--- src/rtl/axi_stream_source_pkg.sv ---
// Shared types and helpers for the AXI-Stream source/sink infrastructure.
// Holds FSM state encoding, throttle scale and the pseudo-random step function.
package axi_stream_source_pkg;

  typedef enum logic [1:0] {
    ST_IDLE,
    ST_SEND,
    ST_GAP
  } state_t;

  localparam int unsigned PCT_SCALE     = 100;
  localparam logic [31:0] LFSR_FALLBACK = 32'h2545_F491;

  // xorshift32 has no zero-to-nonzero path, so a zero seed is swapped for LFSR_FALLBACK.
  function automatic logic [31:0] xorshift32(input logic [31:0] x);
    logic [31:0] y;
    y = x ^ (x << 13);
    y = y ^ (y >> 17);
    y = y ^ (y << 5);
    return y;
  endfunction

endpackage

--- src/rtl/axi_stream_source_throttle.sv ---
// Seeded pseudo-random enable: en_out is high on roughly PCT out of PCT_SCALE cycles.
// Reusable by the matching stream sink for TREADY throttling.
module axis_throttle_gen
  import axi_stream_source_pkg::*;
#(
  parameter int unsigned PCT  = 50,
  parameter int unsigned SEED = 1
) (
  input  logic clk,
  input  logic rst,
  output logic en_out
);

  localparam logic [31:0] SEED_INIT = (SEED == 0) ? LFSR_FALLBACK : 32'(SEED);
  // Threshold in 16.16 fixed point; PCT >= PCT_SCALE lies above every product, so always enabled.
  localparam logic [31:0] PCT_THR   = (PCT >= PCT_SCALE) ? (32'(PCT_SCALE) << 16)
                                                         : (32'(PCT) << 16);

  logic [31:0] state_q;
  logic [31:0] state_d;
  logic [31:0] prod;

  always_comb begin
    state_d = xorshift32(state_q);
    prod    = {16'b0, state_q[31:16]} * 32'(PCT_SCALE);
    en_out  = (prod < PCT_THR);
  end

  always_ff @(posedge clk or posedge rst) begin
    if (rst) begin
      state_q <= SEED_INIT;
    end else begin
      state_q <= state_d;
    end
  end

endmodule

--- src/rtl/axi_stream_source.sv ---
// AXI-Stream master that emits a run of num_pkts_in packets of pkt_len_in beats each,
// with randomly throttled TVALID, inter-packet gaps and an incrementing payload.
module axi_stream_source
  import axi_stream_source_pkg::*;
#(
  parameter int unsigned             TDATA_WIDTH = 16,
  parameter int unsigned             TID_WIDTH   = 1,
  parameter int unsigned             TDEST_WIDTH = 1,
  parameter int unsigned             TUSER_WIDTH = 1,
  parameter int unsigned             TID_VALUE   = 0,
  parameter int unsigned             TDEST_VALUE = 0,
  parameter logic [TDATA_WIDTH-1:0]  DATA_INIT   = '0,
  parameter int unsigned             VALID_PCT   = 50,
  parameter int unsigned             GAP_CYCLES  = 2,
  parameter int unsigned             SEED        = 1,
  parameter int unsigned             VERBOSE     = 0
) (
  input  logic                       aclk,
  input  logic                       areset,
  input  logic                       start_in,
  input  logic [15:0]                pkt_len_in,
  input  logic [15:0]                num_pkts_in,
  output logic                       busy_out,
  output logic                       done_out,
  output logic [TDATA_WIDTH-1:0]     tdata_m_out,
  output logic [TDATA_WIDTH/8-1:0]   tstrb_m_out,
  output logic [TDATA_WIDTH/8-1:0]   tkeep_m_out,
  output logic                       tlast_m_out,
  output logic [TID_WIDTH-1:0]       tid_m_out,
  output logic [TDEST_WIDTH-1:0]     tdest_m_out,
  output logic [TUSER_WIDTH-1:0]     tuser_m_out,
  output logic                       twakeup_m_out,
  output logic                       tvalid_m_out,
  input  logic                       tready_m_in
);

  localparam logic [15:0] GAP_LAST = (GAP_CYCLES == 0) ? 16'd0 : 16'(GAP_CYCLES - 1);

  state_t                 state_q, state_d;
  logic [15:0]            len_q, len_d;
  logic [15:0]            num_q, num_d;
  logic [15:0]            beat_cnt_q, beat_cnt_d;
  logic [15:0]            pkt_cnt_q, pkt_cnt_d;
  logic [15:0]            gap_cnt_q, gap_cnt_d;
  logic [TDATA_WIDTH-1:0] tdata_q, tdata_d;
  logic [TUSER_WIDTH-1:0] tuser_q, tuser_d;
  logic                   tvalid_q, tvalid_d;
  logic                   tlast_q, tlast_d;
  logic                   busy_q, busy_d;
  logic                   done_q, done_d;
  logic                   throttle_en;
  logic                   handshake;

  axis_throttle_gen #(
    .PCT  (VALID_PCT),
    .SEED (SEED)
  ) u_throttle (
    .clk    (aclk),
    .rst    (areset),
    .en_out (throttle_en)
  );

  always_comb begin
    state_d    = state_q;
    len_d      = len_q;
    num_d      = num_q;
    beat_cnt_d = beat_cnt_q;
    pkt_cnt_d  = pkt_cnt_q;
    gap_cnt_d  = gap_cnt_q;
    tdata_d    = tdata_q;
    tvalid_d   = tvalid_q;
    done_d     = 1'b0;
    handshake  = tvalid_q & tready_m_in;

    case (state_q)
      ST_IDLE: begin
        if (start_in) begin
          if (pkt_len_in == 16'd0 || num_pkts_in == 16'd0) begin
            done_d = 1'b1;
          end else begin
            state_d    = ST_SEND;
            len_d      = pkt_len_in;
            num_d      = num_pkts_in;
            beat_cnt_d = '0;
            pkt_cnt_d  = '0;
            gap_cnt_d  = '0;
            tdata_d    = DATA_INIT;
            tvalid_d   = 1'b0;
          end
        end
      end

      ST_SEND: begin
        if (!tvalid_q) begin
          tvalid_d = throttle_en;
        end else if (handshake) begin
          tdata_d = tdata_q + TDATA_WIDTH'(1);
          if (beat_cnt_q == len_q - 16'd1) begin
            beat_cnt_d = '0;
            if (pkt_cnt_q == num_q - 16'd1) begin
              tvalid_d = 1'b0;
              done_d   = 1'b1;
              state_d  = ST_IDLE;
            end else begin
              pkt_cnt_d = pkt_cnt_q + 16'd1;
              if (GAP_CYCLES == 0) begin
                tvalid_d = throttle_en;
              end else begin
                tvalid_d  = 1'b0;
                gap_cnt_d = '0;
                state_d   = ST_GAP;
              end
            end
          end else begin
            beat_cnt_d = beat_cnt_q + 16'd1;
            tvalid_d   = throttle_en;
          end
        end
      end

      ST_GAP: begin
        // Leaving the gap evaluates the throttle directly so a full-rate run idles exactly GAP_CYCLES.
        if (gap_cnt_q == GAP_LAST) begin
          gap_cnt_d = '0;
          state_d   = ST_SEND;
          tvalid_d  = throttle_en;
        end else begin
          gap_cnt_d = gap_cnt_q + 16'd1;
        end
      end

      default: begin
        state_d  = ST_IDLE;
        tvalid_d = 1'b0;
      end
    endcase

    busy_d  = (state_d != ST_IDLE);
    tlast_d = busy_d && (beat_cnt_d == len_d - 16'd1);
    tuser_d = TUSER_WIDTH'(pkt_cnt_d);
  end

  always_ff @(posedge aclk or posedge areset) begin
    if (areset) begin
      state_q    <= ST_IDLE;
      len_q      <= '0;
      num_q      <= '0;
      beat_cnt_q <= '0;
      pkt_cnt_q  <= '0;
      gap_cnt_q  <= '0;
      tdata_q    <= '0;
      tuser_q    <= '0;
      tvalid_q   <= 1'b0;
      tlast_q    <= 1'b0;
      busy_q     <= 1'b0;
      done_q     <= 1'b0;
    end else begin
      state_q    <= state_d;
      len_q      <= len_d;
      num_q      <= num_d;
      beat_cnt_q <= beat_cnt_d;
      pkt_cnt_q  <= pkt_cnt_d;
      gap_cnt_q  <= gap_cnt_d;
      tdata_q    <= tdata_d;
      tuser_q    <= tuser_d;
      tvalid_q   <= tvalid_d;
      tlast_q    <= tlast_d;
      busy_q     <= busy_d;
      done_q     <= done_d;
    end
  end

  assign busy_out      = busy_q;
  assign done_out      = done_q;
  assign tdata_m_out   = tdata_q;
  assign tstrb_m_out   = '1;
  assign tkeep_m_out   = '1;
  assign tlast_m_out   = tlast_q;
  assign tid_m_out     = TID_WIDTH'(TID_VALUE);
  assign tdest_m_out   = TDEST_WIDTH'(TDEST_VALUE);
  assign tuser_m_out   = tuser_q;
  assign twakeup_m_out = busy_q;
  assign tvalid_m_out  = tvalid_q;

  // Debug builds check the AXIS hold rule on every stalled beat instead of printing beats.
  if (VERBOSE != 0) begin : g_verbose
    hold_a: assert property (@(posedge aclk) disable iff (areset)
      (tvalid_q && !tready_m_in) |=>
        (tvalid_q && $stable(tdata_q) && $stable(tlast_q) && $stable(tuser_q)));
  end

endmodule

--- config.mk ---
export PLATFORM = asap7
export DESIGN_NAME = axi_stream_source
export DESIGN_NICKNAME = d
export VERILOG_FILES = /design/src/rtl/axi_stream_source_pkg.sv /design/src/rtl/axi_stream_source_throttle.sv /design/src/rtl/axi_stream_source.sv
export SDC_FILE = /design/constraint.sdc
export NUM_CORES = 1
export LEC_CHECK = 0
export BUFFER_PORTS_ARGS = -buffer_cell BUFx2_ASAP7_75t_R
export CAP_MARGIN = 20
export CORE_ASPECT_RATIO = 0.75
export CORE_MARGIN = 1.2
export CORE_UTILIZATION = 50
export CORNER = BC
export CTS_CLUSTER_SIZE = 16
export DETAILED_ROUTE_END_ITERATION = 10
export HOLD_SLACK_MARGIN = 12.0
export PLACE_DENSITY = 0.72
export SYNTH_ARGS = -nofsm -noshare
export SYNTH_HDL_FRONTEND = slang
export SYNTH_SLANG_ARGS = --single-unit
--- constraint.sdc ---
# times in ps, capacitances in fF
create_clock -name aclk -period 420 [get_ports aclk]
set_input_delay 84 -clock aclk [delete_from_list [all_inputs] [get_ports aclk]]
set_output_delay 84 -clock aclk [all_outputs]
set_load 1 [all_outputs]
==> reports/metrics.cfg, run 1 <==
[timing]
hold_viol_final=0
rsz0062_at_grt=no
setup_viol=0
slew_violations=0
period_minus_slack_ps=393
relSlewSlack_pct=72.4
tightest_slew_ps=88.3
finalCritPeriodShare_pct=93.5
fin_ws_ps=27.3
clock_skew_ps=4.07
fmax_mhz=2550
setup_tns_ps=0

[worst_setup_path]
crit_buf_inv=1
end_kind=flip-flop
worstSetupPathType=flip-flop to flip-flop
rr_startpoint=len_q[2]
path_cells=AND5x2 -> AND3x2 -> AND4x1 -> XNOR2x2 -> OR5x1 -> OA21x2 -> BUFx3 -> AO22x1 -> OR3x1 -> AOI211x1 -> AND5x1 -> AND4x1
slowest_delay_ps=55
cp_max_fo=10
cp_common_cell=AND4x1
startpoint_type=flip-flop
cp_top_family=simple AND/OR/NAND/NOR gates
crit_required_ps=468
ff2ff_path_depth=12
arrival_ps=440
crit_path_top_delay_cell=DFFASRHQNx1
reg2reg_setup_slack_ps=27
reg2reg_to=tlast_m_out

[power]
power.density_mw_per_mm2=11700
leakagePower_nw=80.3
total_power_mw=1.72
vdd_drop_max_v=0.00375

[global_routing]
grt_pass1_wl_um=3930
gr-total-overflow=0
grt_max_degree=69
grt_usage_pct=8.99
grt_pass1_vias=7796

[job]
cap_violations=0

[final_layout]
fillerInstances=1316
num-nets-final=1110
diodes=0
syn_to_final_growth_pct=13.4
drive_gt1_share_pct=35.9

[placement]
dp_slack_ps=16.3
port_buffers=57
hpwlAfterDp_um=1910
globalplace.congestion=0.561

[logic_synthesis]
async_flop_share_pct=100
synth_ff_type=DFFASRHQNx1
yosys_warnings=1
synth_cell_types=47
ys_ff_latch=134
yosysSeqAreaShare_pct=39.2
syn_area_per_cell_um2=0.147
netlist_area_um2=130
syn_inst=882

[routing]
vias=8662
drt_pass1_iterations=4
wl_m4_um=244
drc=0
wl_m3_um=1130
ant_nets=0
wl_m2_um=1050
viasPerCell=7.29
post_drt_wl_per_cell_um=2.08
wirelength_um=2480
dr.first_iter.drc_count=223

[cts]
clk_pin_slew_ps=12
worstSkewPairLatency_ps=63
postCtsSetupBuffers=0
cts_tree=done
clkSinkCount=134
cts_resized=0
hold_buffers=0
clock_path_buffers=2
numCtsBuffers=17
h-tree-depth=4
root_buffer=BUFx4

[floorplanning]
io_pins=64
die_w_um=21.0
start_util_pct=50.8
die_y_um=16.3
num_rows=51
die_area_um2=343
coreArea_um2=255

[outcome]
status=complete, no violations

[hold_path]
min_path_type=input port to asynchronous set/reset pin

==> cells by family after synthesis <==
logic type      after synthesis  share of synthesized area, %
other cells                   2                        0.0675
buf+inv                     120                          5.32
flops                       134                          39.2
simple gates                314                          23.2
xor+xnor                    139                          17.2
compound gates              173                          15.0
==> area by class of cell <==
type	count	area (um2)	share of cell area, %
clock buffer	19	3.78	2.57
clock inverter	12	1.74	1.18
inverter	77	3.40	2.31
multi-input combinational	626	71.9	48.9
sequential	134	50.8	34.6
tap	102	2.97	2.02
tie	140	6.12	4.17
timing repair buffer	78	6.34	4.31
==> through the flow <==
step	std cells	utilization, %	area [um2]	hold slack [ps]
final	1188	57.6	147	26.7
after CTS	1187	57.5	147	33.9
after global routing	1188	57.6	147	24.0
after global placement	1156	55.3	141	42.1
after floorplan	1020	-	136	39.9
after detailed placement	1156	55.3	141	42.1
==> sequential cells by signal, indices dropped and copies added (netlist names), 2 cells and up <==
name                flops
u_throttle.state_q     32
len_q                  16
beat_cnt_q             16
state_q                 2
gap_cnt_q              16
pkt_cnt_q              16
tdata_m_out            16
num_q                  16
==> cells in the mapped netlist (5+ instances only) <==
library cell | count | share of area, %
OR5x1 | 7 | 0.63
NAND3x1 | 5 | 0.62
OR3x1 | 40 | 2.7
OR2x2 | 27 | 1.8
OR4x1 | 17 | 1.3
AO21x2 | 5 | 0.39
OA211x2 | 9 | 0.81
AND3x1 | 46 | 3.1
AND2x2 | 48 | 3.2
NOR3x1 | 8 | 0.99
NOR2x1 | 39 | 2.6
BUFx2 | 32 | 1.8
XNOR2x2 | 100 | 12
NAND2x1 | 33 | 2.2
AO22x1 | 5 | 0.51
XOR2x2 | 36 | 4.5
OA21x2 | 40 | 3.1
AND4x1 | 28 | 2.2
DFFASRHQNx1 | 134 | 39
BUFx3 | 7 | 0.47
AOI21x1 | 13 | 1.2
AND5x1 | 12 | 1.1
OAI21x1 | 28 | 2.5
AO21x1 | 48 | 3.2
INVx1 | 77 | 2.6
==> routing by layer <==
metal | vias up | part of all wire [%] | track usage, %
M7 | - | 0 | 0
M6 | 0 | 0 | 0
M5 | 0 | 1.9 | 2.00
M3 | 467 | 46 | 16.4
M1 | 3251 | - | -
M2 | 4902 | 43 | 23.6
M4 | 42 | 9.9 | 2.10
==> worst max path at each step <==
stage	from	end	slack, ps	cells after the start
2_1_floorplan	pkt_len_in[11]	tlast_m_out	34	12
3_3_place_gp	pkt_len_in[9]	tlast_m_out	17	13
3_5_place_dp	pkt_len_in[8]	tlast_m_out	16	13
4_1_cts	len_q[2]	tlast_m_out	30	12
5_1_grt	len_q[2]	tlast_m_out	19	12
6_report	len_q[2]	tlast_m_out	27	12
==> power breakdown <==
part,internal (mW),switching (mW),total [mW],leakage (nW)
combinational,0.365,0.295,0.661,61.4
clock,0.271,0.219,0.490,4.44
sequential,0.450,0.119,0.569,14.4
total,1.09,0.634,1.72,80.3
==> layout by cell type, fill, tap and decap left out, types with 3 or more instances in the layout <==
master          n
CKINVDCx5p33    3
OA21x2         40
OR2x2          27
NAND3x1         5
AOI211x1        4
AND2x2         48
AOI21x1        13
AO32x1          3
NOR2x1         39
INVx5           3
XOR2x2         36
NOR3x1          8
AO21x1         48
XNOR2x2       100
OAI21x1        28
AND3x1         46
OR4x1          17
AND5x1         12
DFFASRHQNx1   134
TIEHIx1       138
AND4x1         28
AO22x1          5
NAND2x1        33
AO21x2          5
OR3x1          40
INVx3           5
OR5x1           7
BUFx3          18
OA211x2         9
BUFx2          57
BUFx10         16
AO221x1         3
INVx1          76
(Power assumes the default switching activity.)
==> run 2, diff against run 1 <==
--- a/config.mk
+++ b/config.mk
@@ -13,6 +13,7 @@
 export CORNER = BC
 export CTS_CLUSTER_SIZE = 16
 export DETAILED_ROUTE_END_ITERATION = 10
+export GPL_TIMING_DRIVEN = 0
 export HOLD_SLACK_MARGIN = 12.0
 export PLACE_DENSITY = 0.72
 export SYNTH_ARGS = -nofsm -noshare
==> reports/metrics.cfg, run 2 (same netlist as run 1, synthesis figures left out) <==
[final_layout]
diodes=0  ; unchanged
top_register=u_throttle.state_q
fin_util_pct=58.4  ; +0.73 points
syn_to_final_growth_pct=14.8
largest_reg_flops=32  ; unchanged
layout_commonest_cell=TIEHIx1
instances_no_fill=1211  ; +1.9%
drive_gt1_share_pct=37.2  ; +1.2 points
final_cell_mix=TIEHIx1 (138), DFFASRHQNx1 (134), XNOR2x2 (100), BUFx2 (89), INVx1 (76)
num-nets-final=1134  ; +2.2%

[timing]
whs_ps=34.7  ; +7.98 ps
fin_ws_ps=18.4  ; -8.85 ps
fmax_mhz=2490  ; -2.2%
slew_violations=0  ; unchanged
setup_viol=0  ; unchanged
tightest_slew_ps=100  ; +11.9 ps
clock_skew_ps=4.36  ; +0.298 ps
period_minus_slack_ps=402  ; +8.85 ps
rsz0062_at_grt=no
hold_viol_final=0  ; unchanged
relSlewSlack_pct=68.7  ; -3.7 points
finalCritPeriodShare_pct=95.6  ; +2.1 points

[routing]
post_drt_wl_per_cell_um=2.14  ; +2.8%
wirelength_um=2590  ; +4.8%
ant_nets=0  ; unchanged
vias=8911  ; +2.9%
drt_pass1_iterations=4  ; unchanged
drc=0  ; unchanged
dr.first_iter.drc_count=192  ; -14%
viasPerCell=7.36  ; +0.92%

[worst_setup_path]
startpoint_type=flip-flop
end_kind=flip-flop
path_cells=AND5x2 -> AND3x2 -> AND4x1 -> XNOR2x2 -> OR5x1 -> OA21x2 -> AO21x2 -> OR5x1 -> BUFx3 -> OR4x1 -> XOR2x2 -> AND2x4
cp_max_fo=8  ; -2
slowest_delay_ps=58  ; +3 ps
worstSetupPathType=flip-flop to flip-flop
crit_required_ps=467  ; about the same
crit_path_top_delay_cell=DFFASRHQNx1
arrival_ps=449  ; +8 ps
cp_common_cell=OR5x1

[cts]
postCtsSetupBuffers=0  ; unchanged
cts_resized=0  ; unchanged
h-tree-depth=4  ; unchanged
cts_tree=done
clock_path_buffers=2  ; unchanged
hold_buffers=0  ; unchanged
numCtsBuffers=17  ; unchanged
clk_pin_slew_ps=15  ; +3 ps
worstSkewPairLatency_ps=64  ; about the same
clkSinkCount=134  ; unchanged
root_buffer=BUFx4

[floorplanning]
die_area_um2=343  ; unchanged
start_util_pct=50.8  ; unchanged
coreArea_um2=255  ; unchanged
io_pins=64  ; unchanged
die_w_um=21.0  ; unchanged
num_rows=51  ; unchanged
die_y_um=16.3  ; unchanged

[power]
power.density_mw_per_mm2=11900  ; +1.5%
vdd_drop_max_v=0.00397  ; +6.1%
switchingPower_mw=0.629  ; -0.78%
seqPwrFrac_pct=31.4  ; -1.7 points
total_power_mw=1.77  ; +2.8%
p_sw_share_pct=35.6  ; -1.3 points
power_frac_clock_pct=29.4  ; +0.9 points
leakagePower_nw=82.7  ; +2.9%
p_int_mw=1.14  ; +4.9%
power.share.combinational_pct=39.1  ; +0.7 points

[outcome]
status=complete, no violations

[global_routing]
gr-total-overflow=0  ; unchanged
grt_max_degree=55  ; -20%
grt_pass1_vias=7926  ; +1.7%
m2_usage_pct=24.7  ; +1.1 points
m3_usage_pct=17.3  ; +0.85 points
grtUsagem4_pct=2.76  ; +0.66 points
grt_usage_pct=9.42  ; +0.43 points
top_usage_layer=M2
grt_pass1_wl_um=4120  ; +4.9%

[placement]
globalplace.congestion=0.566  ; +0.96%
dpl.cell_count=1181  ; +2.2%
dp_slack_ps=-13.4  ; -29.7 ps
hpwlAfterDp_um=1990  ; +4.5%
port_buffers=57  ; unchanged

[job]
cap_violations=0  ; unchanged

[hold_path]
min_path_type=input port to flip-flop

## run 2: changes by cell type in the layout (fill, tap and decap cells not counted), sizes merged
cell,previous run,this run
INV,86,84
BUF,97,124
CKINVDC,3,1
## run 2: worst max-delay path: cells and delay by family (launching register included)
family                    cells  cell delay (ps)
DFF                           1               58
AOI/OAI and AO/OA             2               55
xor gates and xnor gates      2               53
buffers and inverters         1               20
and+or+nand+nor               7              196
## run 2: worst paths after layout
| check | slack (ps) | end | cells after the start | from |
|---|---|---|---|---|
| hold / removal | 35 | num_q[10] | 2 | num_pkts_in[10] |
| setup / recovery | 18 | gap_cnt_q[15] | 12 | len_q[0] |
| hold reg to reg | 43 | gap_cnt_q[12] | 1 | gap_cnt_q[12] |
| min in group asynchronous | 37 | len_q[2] | 2 | areset |
| setup reg to reg | 18 | gap_cnt_q[15] | 12 | len_q[0] |
| max in group asynchronous | 262 | tdata_m_out[14] | 4 | areset |
## run 2: power by group through the flow
stage	Combinational, mW	Sequential (mW)	Clock [mW]
2_1_floorplan	0.607	0.545	0
3_3_place_gp	0.679	0.562	0
3_5_place_dp	0.688	0.561	0
4_1_cts	0.690	0.554	0.525
5_1_grt	0.721	0.561	0.544
6_report	0.691	0.556	0.521
## run 2: final cells by class
class                           count  area, um2
Clock buffer                       22       4.48
Clock inverter                      8      0.933
Timing Repair Buffer               59       4.80
Buffer                             43       3.53
Tap cell                          102       2.97
Sequential cell                   134       50.8
Multi-Input combinational cell    626       71.8
Fill cell                        1300        106
Inverter                           77       3.40
Tie cell                          140       6.12
## run 2: per-stage QoR
stage / setup TNS [ps] / instance area (um2)
finish: 0 / 149
global route: 0 / 149
CTS: 0 / 149
detailed placement: -16.0 / 143
global placement: -14.8 / 143
floorplan: 0 / 136
## run 2: metal layers
metal,routed length (um),vias up
M1,-,3296
M2,1060,5031
M3,1180,536
M4,308,48
M5,36,0
M6,0,0
M7,0,-
==> run 3, diff against run 2 <==
--- a/config.mk
+++ b/config.mk
@@ -7,15 +7,18 @@
 export LEC_CHECK = 0
 export BUFFER_PORTS_ARGS = -buffer_cell BUFx2_ASAP7_75t_R
 export CAP_MARGIN = 20
+export CELL_PAD_IN_SITES_DETAIL_PLACEMENT = 0
+export CELL_PAD_IN_SITES_GLOBAL_PLACEMENT = 1
 export CORE_ASPECT_RATIO = 0.75
 export CORE_MARGIN = 1.2
-export CORE_UTILIZATION = 50
+export CORE_UTILIZATION = 46
 export CORNER = BC
+export CTS_BUF_LIST = BUFx4_ASAP7_75t_R
 export CTS_CLUSTER_SIZE = 16
 export DETAILED_ROUTE_END_ITERATION = 10
 export GPL_TIMING_DRIVEN = 0
 export HOLD_SLACK_MARGIN = 12.0
-export PLACE_DENSITY = 0.72
+export PLACE_DENSITY = 0.79
 export SYNTH_ARGS = -nofsm -noshare
 export SYNTH_HDL_FRONTEND = slang
 export SYNTH_SLANG_ARGS = --single-unit
==> reports/metrics.cfg, run 3 (same netlist as run 1, synthesis figures left out) <==
[power]
seqPwrFrac_pct=35.2  ; +3.8 points
power_frac_clock_pct=20.7  ; -8.7 points
power.density_mw_per_mm2=10700  ; -10%
power.share.combinational_pct=44.1  ; +5.0 points
vdd_drop_max_v=0.00280  ; -30%
p_sw_share_pct=39.8  ; +4.2 points
leakagePower_nw=80.1  ; -3.1%
switchingPower_mw=0.623  ; -0.96%
p_int_mw=0.943  ; -17%

[final_layout]
syn_to_final_growth_pct=13.4
num-nets-final=1134  ; unchanged
largest_reg_flops=32  ; unchanged
layout_commonest_cell=TIEHIx1
drive_gt1_share_pct=37.3  ; +0.11 points
diodes=0  ; unchanged
top_register=u_throttle.state_q
instances_no_fill=1217  ; +0.50%
final_cell_mix=TIEHIx1 (138), DFFASRHQNx1 (134), XNOR2x2 (100), BUFx2 (89), INVx1 (76)

[worst_setup_path]
cp_top_family=simple AND/OR/NAND/NOR gates
slowest_delay_ps=56  ; -2 ps
arrival_ps=445  ; -4 ps
end_kind=flip-flop
crit_path_top_delay_cell=DFFASRHQNx1
cp_max_fo=8  ; unchanged
startpoint_type=flip-flop
cp_common_cell=OR5x1
path_cells=AND5x2 -> AND3x2 -> AND4x1 -> XNOR2x2 -> OR5x1 -> OA21x2 -> AO21x2 -> OR5x1 -> BUFx3 -> OR4x1 -> XOR2x2 -> AND2x4
crit_buf_inv=1  ; unchanged
crit_required_ps=464  ; -3 ps
worstSetupPathType=flip-flop to flip-flop

[floorplanning]
die_w_um=21.8  ; +3.8%
num_rows=53  ; +3.9%
io_pins=64  ; unchanged
coreArea_um2=277  ; +8.5%
die_area_um2=369  ; +7.5%
start_util_pct=46.9  ; -4.0 points
die_y_um=16.9  ; +3.6%

[routing]
wirelength_um=2610  ; +0.50%
viasPerCell=7.25  ; -1.5%
drc=0  ; unchanged
drt_pass1_iterations=4  ; unchanged
vias=8820  ; -1.0%
ant_nets=0  ; unchanged
dr.first_iter.drc_count=217  ; +13%
post_drt_wl_per_cell_um=2.14  ; about the same

[global_routing]
gr-total-overflow=0  ; unchanged
grt_max_degree=54  ; -1.8%
grt_pass1_wl_um=4080  ; -0.90%
grt_pass1_vias=7660  ; -3.4%
grt_usage_pct=8.73  ; -0.69 points

[cts]
numCtsBuffers=17  ; unchanged
clock_path_buffers=2  ; unchanged
h-tree-depth=4  ; unchanged
clkSinkCount=134  ; unchanged
worstSkewPairLatency_ps=59  ; -5 ps
hold_buffers=0  ; unchanged
cts_tree=done
clk_pin_slew_ps=20  ; +5 ps
postCtsSetupBuffers=0  ; unchanged
root_buffer=BUFx4
cts_resized=0  ; unchanged

[timing]
fmax_mhz=2500  ; +0.30%
rsz0062_at_grt=no
relSlewSlack_pct=65.1  ; -3.6 points
tightest_slew_ps=112  ; +11.7 ps
period_minus_slack_ps=400  ; -1.19 ps
clock_skew_ps=5.08  ; +0.719 ps
finalCritPeriodShare_pct=95.3  ; -0.28 points
hold_viol_final=0  ; unchanged
slew_violations=0  ; unchanged
fin_ws_ps=19.6  ; +1.19 ps
setup_viol=0  ; unchanged

[placement]
globalplace.congestion=0.561  ; -1.0%
port_buffers=57  ; unchanged
dpl.cell_count=1185  ; +0.34%
hpwlAfterDp_um=2030  ; +1.8%
dp_slack_ps=-16.3  ; -2.97 ps

[hold_path]
min_path_type=input port to flip-flop

[job]
cap_violations=0  ; unchanged

[outcome]
status=complete, no violations

==> run 3: cell count changes in the layout (fill, tap and decap cells not counted), sizes merged <==
cell     change
INV          +6
BUF          -5
CKINVDC      +1
==> run 3: layout make-up <==
type	instances	area (um2)
buffer	43	3.53
clock buffer	17	1.74
clock inverter	15	1.71
fill	1501	130
inverter	77	3.40
multi-input combinational	626	71.8
sequential	134	50.8
tap	106	3.09
tie	140	6.12
timing repair buffer	59	4.80
==> run 3: final timing paths <==
kind / from / end / slack (ps) / depth (start not counted)
worst max-delay path: len_q[2] / gap_cnt_q[15] / 20 / 12
worst min-delay path: num_pkts_in[13] / num_q[13] / 39 / 2
worst max register to register: len_q[2] / gap_cnt_q[15] / 20 / 12
worst min register to register: gap_cnt_q[12] / gap_cnt_q[12] / 43 / 1
max in group asynchronous: areset / u_throttle.state_q[0] / 243 / 4
min in group asynchronous: areset / gap_cnt_q[6] / 44 / 2
==> run 3: power by group through the flow <==
stage | registers [mW] | logic [mW] | clock network, mW
floorplan | 0.545 | 0.607 | 0
global placement | 0.562 | 0.683 | 0
detailed placement | 0.561 | 0.690 | 0
CTS | 0.551 | 0.691 | 0.329
global route | 0.558 | 0.720 | 0.344
finish | 0.552 | 0.690 | 0.324
==> run 3: through the flow <==
step	hold slack, ps	util, %	TNS, ps	cell area [um2]	total power, mW
2_1_floorplan	39.9	-	0	136	1.15
3_3_place_gp	42.4	51.7	-22.1	143	1.24
3_5_place_dp	42.4	51.9	-22.1	144	1.25
4_1_cts	36.1	53.1	0	147	1.57
5_1_grt	34.4	53.1	0	147	1.62
6_report	39.1	53.1	0	147	1.57
==> run 3: routing by layer <==
metal  vias to the layer above  global-route usage (%)  wire (um)
M7                           -                       0          0
M6                           0                       0          0
M5                           2                    1.98         60
M4                          65                    2.51        212
M3                         436                    15.3       1140
M2                        5017                    23.3       1190
M1                        3300                       -          -
==> run 3: worst register-to-register path, stage by stage, from the launching register on <==
cell and delay [ps]:
DFFASRHQNx1 56, AND5x2 42, AND3x2 27, AND4x1 28, XNOR2x2 27, OR5x1 29, OA21x2 27, AO21x2 29
OR5x1 33, BUFx3 20, OR4x1 29, XOR2x2 26, AND2x4 13
